### src/rtl/btn_arb_pkg.sv
`default_nettype none
// ---------------------------------------------------------------------------
// btn_arb_pkg : shared state encoding and width helpers for the button arbiter
// Revision    : 1.0
// ---------------------------------------------------------------------------
package btn_arb_pkg;

  typedef enum logic [1:0] {
    IDLE  = 2'd0,
    ISSUE = 2'd1,
    GAP   = 2'd2
  } state_t;

  localparam int GAP_CNT_W = 8;

  function automatic int clog2(input int v);
    int r;
    r = 0;
    for (int i = 0; i < 31; i++) begin
      if ((1 << i) < v) r = i + 1;
    end
    return r;
  endfunction

  // cmd_id needs at least one bit even for degenerate counts
  function automatic int idw_of(input int n);
    return (clog2(n) < 1) ? 1 : clog2(n);
  endfunction

endpackage
`default_nettype wire

### src/rtl/rr_pick.sv
`default_nettype none
// ---------------------------------------------------------------------------
// rr_pick : combinational round-robin picker, first set req at or after ptr
// Revision: 1.0
// ---------------------------------------------------------------------------
module rr_pick
  import btn_arb_pkg::*;
#(
  parameter  int NUM_BTN = 4,
  localparam int IDW     = idw_of(NUM_BTN)
) (
  input  logic [NUM_BTN-1:0] req,
  input  logic [IDW-1:0]     ptr,
  output logic [IDW-1:0]     gnt_id,
  output logic               any
);

  localparam int IDX_W = IDW + 1;

  logic [IDX_W-1:0] idx;

  // Scan from the far end so the candidate closest to ptr is assigned last.
  always_comb begin
    gnt_id = '0;
    any    = 1'b0;
    idx    = '0;
    for (int k = NUM_BTN - 1; k >= 0; k--) begin
      idx = {1'b0, ptr} + IDX_W'(k);
      if (idx >= IDX_W'(NUM_BTN)) idx = idx - IDX_W'(NUM_BTN);
      if (req[idx[IDW-1:0]]) begin
        gnt_id = idx[IDW-1:0];
        any    = 1'b1;
      end
    end
  end

endmodule
`default_nettype wire

### src/rtl/btn_event_arbiter.sv
`default_nettype none
// ---------------------------------------------------------------------------
// btn_event_arbiter : sticky per-button pending flags serialised round-robin
//                     onto a valid/ready command stream with an idle gap
// Revision          : 1.0
// ---------------------------------------------------------------------------
module btn_event_arbiter
  import btn_arb_pkg::*;
#(
  parameter  int NUM_BTN    = 4,
  parameter  int GAP_CYCLES = 4,
  localparam int IDW        = idw_of(NUM_BTN)
) (
  input  logic               clock,
  input  logic               reset,
  input  logic [NUM_BTN-1:0] btn_edge,
  output logic               cmd_valid,
  output logic [IDW-1:0]     cmd_id,
  input  logic               cmd_ready,
  output logic [NUM_BTN-1:0] pending,
  output logic               overflow
);

  state_t                 state_q, state_d;
  logic [NUM_BTN-1:0]     pending_q, pending_d;
  logic                   cmd_valid_q, cmd_valid_d;
  logic [IDW-1:0]         cmd_id_q, cmd_id_d;
  logic [IDW-1:0]         ptr_q, ptr_d;
  logic [GAP_CNT_W-1:0]   gap_q, gap_d;
  logic                   overflow_q, overflow_d;

  logic                   handshake;
  logic [NUM_BTN-1:0]     clr;
  logic [IDW-1:0]         pick_id;
  logic                   pick_any;

  rr_pick #(
    .NUM_BTN (NUM_BTN)
  ) u_pick (
    .req    (pending_q),
    .ptr    (ptr_q),
    .gnt_id (pick_id),
    .any    (pick_any)
  );

  assign handshake = cmd_valid_q && cmd_ready;

  // A fresh edge on the bit being cleared re-arms it rather than overflowing.
  always_comb begin
    clr = '0;
    for (int i = 0; i < NUM_BTN; i++) begin
      clr[i] = handshake && (cmd_id_q == IDW'(i));
    end
    pending_d  = (pending_q & ~clr) | btn_edge;
    overflow_d = |(btn_edge & pending_q & ~clr);
  end

  always_comb begin
    state_d     = state_q;
    cmd_valid_d = cmd_valid_q;
    cmd_id_d    = cmd_id_q;
    ptr_d       = ptr_q;
    gap_d       = gap_q;
    case (state_q)
      IDLE: begin
        if (pick_any) begin
          cmd_id_d    = pick_id;
          cmd_valid_d = 1'b1;
          state_d     = ISSUE;
        end
      end
      ISSUE: begin
        if (handshake) begin
          cmd_valid_d = 1'b0;
          ptr_d       = (cmd_id_q == IDW'(NUM_BTN - 1)) ? '0 : cmd_id_q + IDW'(1);
          if (GAP_CYCLES == 0) begin
            state_d = IDLE;
          end else begin
            gap_d   = GAP_CNT_W'(GAP_CYCLES);
            state_d = GAP;
          end
        end
      end
      GAP: begin
        gap_d = gap_q - GAP_CNT_W'(1);
        if (gap_q <= GAP_CNT_W'(1)) state_d = IDLE;
      end
      default: begin
        state_d     = IDLE;
        cmd_valid_d = 1'b0;
      end
    endcase
  end

  always_ff @(posedge clock) begin
    if (reset) begin
      state_q     <= IDLE;
      pending_q   <= '0;
      cmd_valid_q <= 1'b0;
      cmd_id_q    <= '0;
      ptr_q       <= '0;
      gap_q       <= '0;
      overflow_q  <= 1'b0;
    end else begin
      state_q     <= state_d;
      pending_q   <= pending_d;
      cmd_valid_q <= cmd_valid_d;
      cmd_id_q    <= cmd_id_d;
      ptr_q       <= ptr_d;
      gap_q       <= gap_d;
      overflow_q  <= overflow_d;
    end
  end

  assign cmd_valid = cmd_valid_q;
  assign cmd_id    = cmd_id_q;
  assign pending   = pending_q;
  assign overflow  = overflow_q;

endmodule
`default_nettype wire

### config.mk
export PLATFORM = asap7
export DESIGN_NAME = btn_event_arbiter
export DESIGN_NICKNAME = d
export VERILOG_FILES = /design/src/rtl/btn_arb_pkg.sv /design/src/rtl/rr_pick.sv /design/src/rtl/btn_event_arbiter.sv
export SDC_FILE = /design/constraint.sdc
export NUM_CORES = 1
export LEC_CHECK = 0
export BUFFER_PORTS_ARGS = -buffer_cell BUFx4_ASAP7_75t_R
export CORE_MARGIN = 0.75
export CORE_UTILIZATION = 42
export CORNER = BC
export DETAILED_ROUTE_END_ITERATION = 10
export SLEW_MARGIN = 0
export SYNTH_ARGS = -nofsm -noshare
export SYNTH_HDL_FRONTEND = slang
export SYNTH_SLANG_ARGS = --single-unit
### constraint.sdc
# times in ps, capacitances in fF
create_clock -name clock -period 350 [get_ports clock]
set_clock_uncertainty 5 [all_clocks]
set_input_delay 35 -clock clock [delete_from_list [all_inputs] [get_ports clock]]
set_output_delay 35 -clock clock [all_outputs]
set_load 2 [all_outputs]
Word level (Yosys, flattened, before mapping)
Index checks and enable logic that the tools add are counted.
{"block": "word_totals", "out_inout_bits": 8, "ff_bits": 20}
{"block": "op_classes", "n_eq_ne": 8, "add_sub_neg": 9, "muxes": 30, "n_reduce_logical": 14, "order_cmp": 9, "bitwise_logic": 6}
{"cell": "$mux 2", "n": 12}
{"cell": "$pmux 8 s2", "n": 1}
{"cell": "$and 4x4->4", "n": 3}
{"cell": "$lt 2x3->1 const B", "n": 4}
{"cell": "$mux 1", "n": 10}
{"cell": "$ge 3x3->1 const B", "n": 3}
{"cell": "$bmux 1 s2", "n": 4}
{"cell": "$le 8x1->1 const B", "n": 1}
{"cell": "$mux 8", "n": 1}
{"cell": "$sub 2x1->2 const B", "n": 4}
{"cell": "$sub 8x1->8 const B", "n": 1}
{"cell": "$add 2x2->3 const B", "n": 2}
{"cell": "$eq 2x2->1 const B", "n": 3}
{"cell": "$ne 2x2->1 const B", "n": 3}
{"cell": "$pmux 2 s3", "n": 1}
{"cell": "$reduce_and 2->1", "n": 3}
{"cell": "$reduce_and 3->1", "n": 2}
{"cell": "$logic_and 1x1->1", "n": 5}
{"cell": "$eq 2x1->1 const B", "n": 2}
{"cell": "$logic_not 2->1", "n": 2}
{"cell": "$not 4->4", "n": 1}
{"cell": "$or 4x4->4", "n": 1}
{"cell": "$reduce_or 4->1", "n": 1}
{"cell": "$add 2x1->3 const B", "n": 1}
{"cell": "5 further kinds", "n": 5}

Longest topological paths before layout
Gate-level depths: netlist of run 1.
{"block": "depth", "word_depth": 11, "depth_mapped": 5, "mapped_depth_nobuf": 4}

By module
A second synthesis of run 1 with hierarchy kept.
{"block": "unflattened", "cells_unflattened": 125, "area_unflattened_um2": 15.426}
{"mod": "btn_event_arbiter", "seq_area_each_um2": 5.832, "instances": 1, "cells_each": 111, "area_per_inst_um2": 14.157}
{"mod": "rr_pick", "seq_area_each_um2": 0.000, "instances": 1, "cells_each": 14, "area_per_inst_um2": 1.268}

Worst setup path before layout of run 1
No wires, ideal clock.
{"block": "synth_path", "kind": "flip-flop to flip-flop", "from": "register state_q[1]", "to": "register gap_q[0]", "path_buffers": 0, "path_stages_with_launch": 5, "path_slack_ps": 193.9, "period_less_slack_ps": 156.1, "t_required_ps": 338.0, "setup_ps": 7.0, "t_arrival_ps": 144.1, "path_cell_list": "DFFHQNx1 -> INVx4 -> OR4x2 -> OA211x2 -> OA21x2"}
{"block": "synth_between", "elab_chain_len": 3}
{"element": "from (decl)", "line": "btn_event_arbiter.sv:24", "text": "state_t state_q, state_d;"}
{"element": "from (signal assigned)", "line": "btn_event_arbiter.sv:105", "text": "state_q <= state_d;"}
{"element": "$eq 2x1->1 or $eq 2x2->1 (tied branches)", "line": "btn_event_arbiter.sv:64", "text": "case (state_q)"}
{"element": "$ne 2x2->1 (no line) or $reduce_bool 2->1 (tied branches)"}
{"element": "$reduce_and 2->1 (no line)"}
{"element": "to (signal assigned)", "line": "btn_event_arbiter.sv:110", "text": "gap_q <= gap_d;"}
{"element": "to (decl)", "line": "btn_event_arbiter.sv:29", "text": "logic [GAP_CNT_W-1:0] gap_q, gap_d;"}
Parallel ways exist; a longest one is shown, timed or not.
A chain may end at the register's enable or synchronous reset.

Final worst setup path of run 1
{"block": "layout_path", "from": "register pending_q[1], in the netlist pending[1]", "to": "output port pending[1]"}
{"element": "from (decl)", "line": "btn_event_arbiter.sv:25", "text": "logic [NUM_BTN-1:0] pending_q, pending_d;"}
{"element": "from (signal assigned)", "line": "btn_event_arbiter.sv:106", "text": "pending_q <= pending_d;"}
{"element": "to (decl)", "line": "btn_event_arbiter.sv:20", "text": "output logic [NUM_BTN-1:0] pending,"}
No word-level cell between the ends.

==> flow_metrics.py, run 1 <==
metrics = {
    "status": {
        "status": "finished clean",
    },
    "drt": {
        "dr.pass1.iters": 4,
        "drt_iter0_markers": 28,
        "drc": 0,
        "via_count": 1130,
        "route.detailed.wl_per_inst_um": 1.596,
        "wirelength_um": 284,
        "viasPerCell": 6.348,
        "detail-route-antenna-nets": 0,
    },
    "sta": {
        "hold_viol_final": 0,
        "rsz0062_at_grt": "no",
        "setup_viol": 0,
        "period_needed_ps": 174.5,
        "timing.final.crit_share_pct": 49.85,
        "max_slew_margin_pct": 80.16,
        "final.setup.tns_ps": 0,
        "tightest_slew_ps": 63.49,
        "fmax_mhz": 5731,
        "slew_violations": 0,
        "hold_slack_ps": 10.71,
    },
    "setup_path": {
        "r2r-end": "gap_q[1]$_SDFFE_PP0P_",
        "path_buf_inv": 2,
        "startpoint_type": "flip-flop",
        "path_class": "flip-flop to output pin",
        "end_kind": "output pin",
        "ff2ff_path_depth": 4,
        "reg2reg_slack_ps": 185,
        "arrival_ps": 134,
        "slowest_delay_ps": 58,
        "cp_slowest_cell": "DFFHQNx1",
        "critPathTopFamily": "flip-flops",
        "critPathMaxFanout": 7,
        "worstPathCellList": "INVx1 -> BUFx4",
        "required_ps": 310,
        "reg2reg_from": "state_q[0]$_SDFFE_PP0P_",
    },
    "yosys": {
        "synthTopCellsByCount": "20 x DFFHQNx1, 12 x INVx1, 9 x OA21x2, 7 x AND2x2",
        "synth.cell_area_um2": 15.97,
        "syn_avg_cell_area_um2": 0.1319,
        "synth_ff_type": "DFFHQNx1",
        "synth_top_area_share_pct": 36.53,
        "yosysSeqAreaShare_pct": 36.53,
        "ys_types": 31,
        "synth_seq_cells": 20,
        "synthTopCellsByArea": "DFFHQNx1 37%, OA21x2 5.8%, AOI21x1 4.4%",
        "synth.most_common_cell": "DFFHQNx1",
        "syn_inst": 121,
        "async_flop_share_pct": 0,
        "yosys.area.top_type": "DFFHQNx1",
        "ys_warn_count": 1,
        "syn_nets": 128,
    },
    "die": {
        "die_h_um": 7.665,
        "die_w_um": 7.665,
        "die-area_um2": 58.75,
        "core.rowCount": 22,
        "io_pins": 15,
        "core_area_um2": 36.57,
        "initial_utilization_pct": 43.66,
    },
    "finish": {
        "final.fill_count": 199,
        "drive_gt1_share_pct": 37.31,
        "syn2layout_area_growth_pct": 16.26,
        "finalInstanceArea_um2": 18.56,
        "num_antenna_cells": 0,
        "nNetsFinal": 142,
        "layoutNonFillerInstCount": 178,
    },
    "power": {
        "leakage_nw": 10.82,
        "p_per_area_nw_per_um2": 10690,
        "power_uw": 198.5,
        "vdd_drop_max_mv": 2.324,
    },
    "clocking": {
        "ctsHoldBuffers": 0,
        "cts_sinks": 20,
        "insertion_delay_ps": 35,
        "numCtsBuffers": 3,
        "cts-resized-gates": 0,
        "clk_path_buf_depth": 2,
        "clock-root-buffer": "BUFx2",
        "tritoncts": "done",
        "ctsHtreeMaxLevel": 1,
        "cts_setup_buffers": 0,
        "clk_pin_slew_ps": 26,
    },
    "placement": {
        "dp.final_hpwl_um": 217.7,
        "port_buffers": 14,
        "place_area_um2": 18.23,
        "place_inst": 174,
        "gp_congestion": 0.5133,
    },
    "grt": {
        "grt_usage_pct": 6.569,
        "overflow": 0,
        "grt_max_degree": 13,
        "grt_pass1_wl_um": 482,
        "grt_pass1_vias": 1111,
    },
    "job": {
        "maxCapViolCount": 0,
    },
    "min_path": {
        "hold_end": "gap_q[4]$_SDFFE_PP0P_",
        "hold_class": "input pin to flip-flop",
        "hold_depth": 2,
        "worstHoldStart": "reset",
    },
}
## cells by family after synthesis
| group | Yosys count | synth area share, % |
|---|---|---|
| simple gates | 42 | 26.03 |
| compound gates | 36 | 27.67 |
| buf+inv | 21 | 7.763 |
| flops | 20 | 36.53 |
| xor+xnor | 2 | 2.009 |
## flip-flops by register name (all words and copies together) (netlist names)
| name | flops |
|---|---|
| gap_q | 8 |
| state_q | 2 |
| cmd_id | 2 |
| overflow | 1 |
| cmd_valid | 1 |
| pending | 4 |
| ptr_q | 2 |
## through the flow
stage / worst slack (ps) / utilization (%)
after global routing: 170.6 / 50.76
final: 175.5 / 50.76
after floorplan: 193.9 / -
after detailed placement: 181.4 / 49.84
after global placement: 185.2 / 49.84
after CTS: 175.6 / 50.76
## report_power, final
group | switching (mW) | internal (mW) | leakage (nW)
Sequential | 0.00907 | 0.0935 | 3.24
Clock | 0.0279 | 0.0185 | 0.217
Combinational | 0.0225 | 0.0270 | 7.37
## metal layers
layer	routed length, µm	GRT usage (%)	share of wire, %	vias up
M5	7	2.124	2.5	0
M7	0	0	0	-
M4	19	2.225	6.7	14
M1	-	-	-	462
M6	0	0	0	0
M2	119	15.10	42	611
M3	139	12.57	49	43
## placed cells by master, fill, tap and decap left out, types with 2 or more instances in the layout
cell type	n
AND2x2	7
AND3x1	3
AND4x1	6
AND5x1	4
AO21x1	6
AOI211x1	2
AOI21x1	6
BUFx2	3
BUFx4	14
DFFHQNx1	20
INVx1	12
INVx2	3
NAND2x1	6
NOR2x1	5
NOR3x1	3
OA211x2	5
OA21x2	9
OA31x2	2
OR3x1	5
OR4x1	2
## worst max-delay path by stage
stage	start	to	slack, ps	depth (start not counted)
2_1_floorplan	state_q[1]$_SDFFE_PP0P_	gap_q[0]$_SDFFE_PP0P_	194	4
3_3_place_gp	state_q[0]$_SDFFE_PP0P_	ptr_q[0]$_SDFFE_PP0P_	185	4
3_5_place_dp	state_q[0]$_SDFFE_PP0P_	ptr_q[0]$_SDFFE_PP0P_	181	4
4_1_cts	pending[1]$_SDFF_PP0_	pending[1]	176	2
5_1_grt	pending[1]$_SDFF_PP0_	pending[1]	171	2
6_report	pending[1]$_SDFF_PP0_	pending[1]	176	2
## layout make-up
type                    count  area (µm²)  share of cell area (%)
flip-flops and latches     20       5.832                   31.42
inverters                  16      0.7873                   4.242
well taps                  44       1.283                   6.913
multi-input cells          80       8.894                   47.92
repair buffers             14       1.429                   7.698
clock buffers               4      0.3353                   1.807
(Power assumes the default switching activity.)
==> run 2: changes to the inputs <==
ABC_AREA = 1   (was unset)
clock period = 180 ps   (was 350 ps; I/O delays follow)
==> flow_metrics.py, run 2 <==
metrics = {
    "power": {
        "p_int_uw": 294.6,
        "leakage_nw": 14.97,
        "swShare_pct": 34.84,
        "clockPowerShare_pct": 18.1,
        "p_per_area_nw_per_um2": 19560,
        "pwr-share-seq_pct": 44.5,
        "power.switching_uw": 157.5,
        "combPwrFrac_pct": 37.4,
        "power_uw": 452.1,
        "vdd_drop_max_mv": 3.060,
    },
    "clocking": {
        "numCtsBuffers": 3,
        "cts_sinks": 20,
        "clock-root-buffer": "BUFx2",
        "clk_pin_slew_ps": 26,
        "insertion_delay_ps": 34,
        "tritoncts": "done",
        "clk_path_buf_depth": 2,
        "ctsHtreeMaxLevel": 1,
    },
    "setup_path": {
        "required_ps": 203,
        "critPathMaxFanout": 4,
        "end_kind": "flip-flop",
        "reg2reg_from": "ptr_q[0]$_SDFFE_PP0P_",
        "worstPathCellList": "BUFx6f -> BUFx6f -> XOR2x1 -> OAI21x1 -> NAND2x1 -> OAI21x1 -> INVx1 -> NAND2x1 -> AOI21x1",
        "startpoint_type": "flip-flop",
        "reg2reg_slack_ps": 6,
        "slowest_delay_ps": 49,
        "cp_slowest_cell": "DFFHQNx2",
        "critPathLaunch": "ptr_q[0]$_SDFFE_PP0P_",
        "path_class": "flip-flop to flip-flop",
        "arrival_ps": 198,
    },
    "finish": {
        "layout_commonest_cell": "INVx1",
        "drive_gt1_share_pct": 34.92,
        "top_register": "gap_q",
        "syn2layout_area_growth_pct": 24.22,
        "layoutNonFillerInstCount": 237,
        "largest_reg_flops": 8,
        "layout_common_cells": "23 x INVx1, 19 x DFFHQNx1, 16 x NOR2x1, 15 x AOI21x1",
        "nNetsFinal": 197,
        "num_antenna_cells": 0,
    },
    "sta": {
        "slew_violations": 0,
        "period_needed_ps": 174.3,
        "setup_viol": 0,
        "max_slew_margin_pct": 78.42,
        "hold_viol_final": 0,
        "timing.final.crit_share_pct": 96.84,
        "tightest_slew_ps": 69.07,
        "fmax_mhz": 5737,
        "rsz0062_at_grt": "yes",
    },
    "drt": {
        "viasPerCell": 5.557,
        "via_count": 1317,
        "route.m3.wl_um": 170,
        "drt_iter0_markers": 8,
        "wl_m2_um": 129,
        "route.detailed.wl_per_inst_um": 1.346,
        "route.m4.wl_um": 12,
        "drc": 0,
        "detail-route-antenna-nets": 0,
        "wirelength_um": 319,
        "dr.pass1.iters": 2,
    },
    "yosys": {
        "synth_ff_type": "DFFHQNx1",
        "synth_seq_cells": 20,
        "synth.most_common_cell": "INVx1",
        "synth_top_area_share_pct": 31.35,
        "synthTopCellsByCount": "23 x INVx1, 20 x DFFHQNx1, 18 x NOR2x1, 15 x AOI21x1, 14 x NAND2x1",
        "yosys.area.top_type": "DFFHQNx1",
        "syn_avg_cell_area_um2": 0.1185,
        "yosysSeqAreaShare_pct": 31.35,
        "syn_inst": 157,
        "async_flop_share_pct": 0,
        "synth.cell_area_um2": 18.60,
        "ys_warn_count": 1,
        "syn_nets": 164,
        "ys_types": 24,
        "synthTopCellsByArea": "DFFHQNx1 31%, AOI21x1 9.4%, NOR2x1 8.5%",
    },
    "die": {
        "io_pins": 15,
        "die-area_um2": 66.50,
        "initial_utilization_pct": 43.22,
        "core.rowCount": 24,
        "die_h_um": 8.155,
        "core_area_um2": 43.04,
        "die_w_um": 8.155,
    },
    "job": {
        "maxCapViolCount": 0,
    },
    "status": {
        "status": "finished clean",
    },
    "placement": {
        "port_buffers": 14,
        "place_inst": 221,
        "dp.final_hpwl_um": 261.8,
        "gp_congestion": 0.5002,
    },
    "grt": {
        "grt_pass1_vias": 1318,
        "grt_pass1_wl_um": 546,
        "grt_usage_pct": 6.323,
        "grt_max_degree": 12,
        "overflow": 0,
    },
    "min_path": {
        "worstHoldStart": "reset",
        "hold_class": "input pin to flip-flop",
    },
}
[run 2: layout make-up]
class	instances	area, µm²
Fill cell	248	19.93
Multi-Input combinational cell	108	11.26
Sequential cell	20	5.847
Timing Repair Buffer	32	3.164
Tap cell	48	1.400
Inverter	25	1.152
Clock buffer	4	0.2916
[run 2: cells by family after synthesis]
family	count (synthesis)	share of synthesized area [%]
xor gates and xnor gates	2	1.803
and+or+nand+nor	55	28.76
DFF	20	31.35
buffers and inverters	29	8.777
AOI/OAI and AO/OA	51	29.31
[run 2: worst paths after layout]
kind | to | cells past startpoint
setup / recovery | cmd_id[0]$_SDFFE_PP0P_ | 9
hold / removal | gap_q[2]$_SDFFE_PP0P_ | 3
setup reg to reg | cmd_id[0]$_SDFFE_PP0P_ | 9
hold reg to reg | gap_q[3]$_SDFFE_PP0P_ | 2
[run 2: critical path: cells and delay by family (launching register included)]
family / cells / cell delay, ps
AOI/OAI and AO/OA: 3 / 35
and+or+nand+nor: 2 / 20
buffers and inverters: 3 / 40
DFF: 1 / 49
xor gates and xnor gates: 1 / 19
[run 2: through the flow]
step / util [%] / TNS, ps / area (µm²) / hold WS [ps] / setup WS [ps]
finish: 53.69 / 0 / 23.11 / 4.741 / 5.694
global route: 53.69 / -0.3482 / 23.11 / 5.372 / -0.3482
CTS: 52.54 / 0 / 22.61 / 5.153 / 2.271
detailed placement: 50.07 / -8.652 / 21.55 / 33.30 / -4.223
global placement: 50.07 / -1.731 / 21.55 / 33.26 / -0.8858
floorplan: - / 0 / 18.62 / 17.99 / 0.0002220
[run 2: timing repair]
action	4_1_cts	5_1_grt
gates resized for setup	0	7
pin swaps	0	8
setup endpoints to repair	2	4
hold buffers	5	0
endpoints found under the hold margin	9	0
setup buffers	4	2
gates cloned	0	1
[run 2: per-layer routing]
metal | GRT usage (%) | part of all wire (%) | vias up
M2 | 13.36 | 40 | 712
M5 | 1.698 | 1.9 | 0
M3 | 13.87 | 53 | 29
M1 | - | - | 566
M7 | 0 | 0 | -
M6 | 0 | 0 | 0
M4 | 1.364 | 3.8 | 10
[run 2: power groups by stage]
stage,registers [mW],clock network (mW),logic (mW)
final,0.201,0.0818,0.169
after global placement,0.207,0,0.158
after detailed placement,0.207,0,0.159
after CTS,0.201,0.0835,0.165
after global routing,0.203,0.0885,0.178
after floorplan,0.205,0,0.127
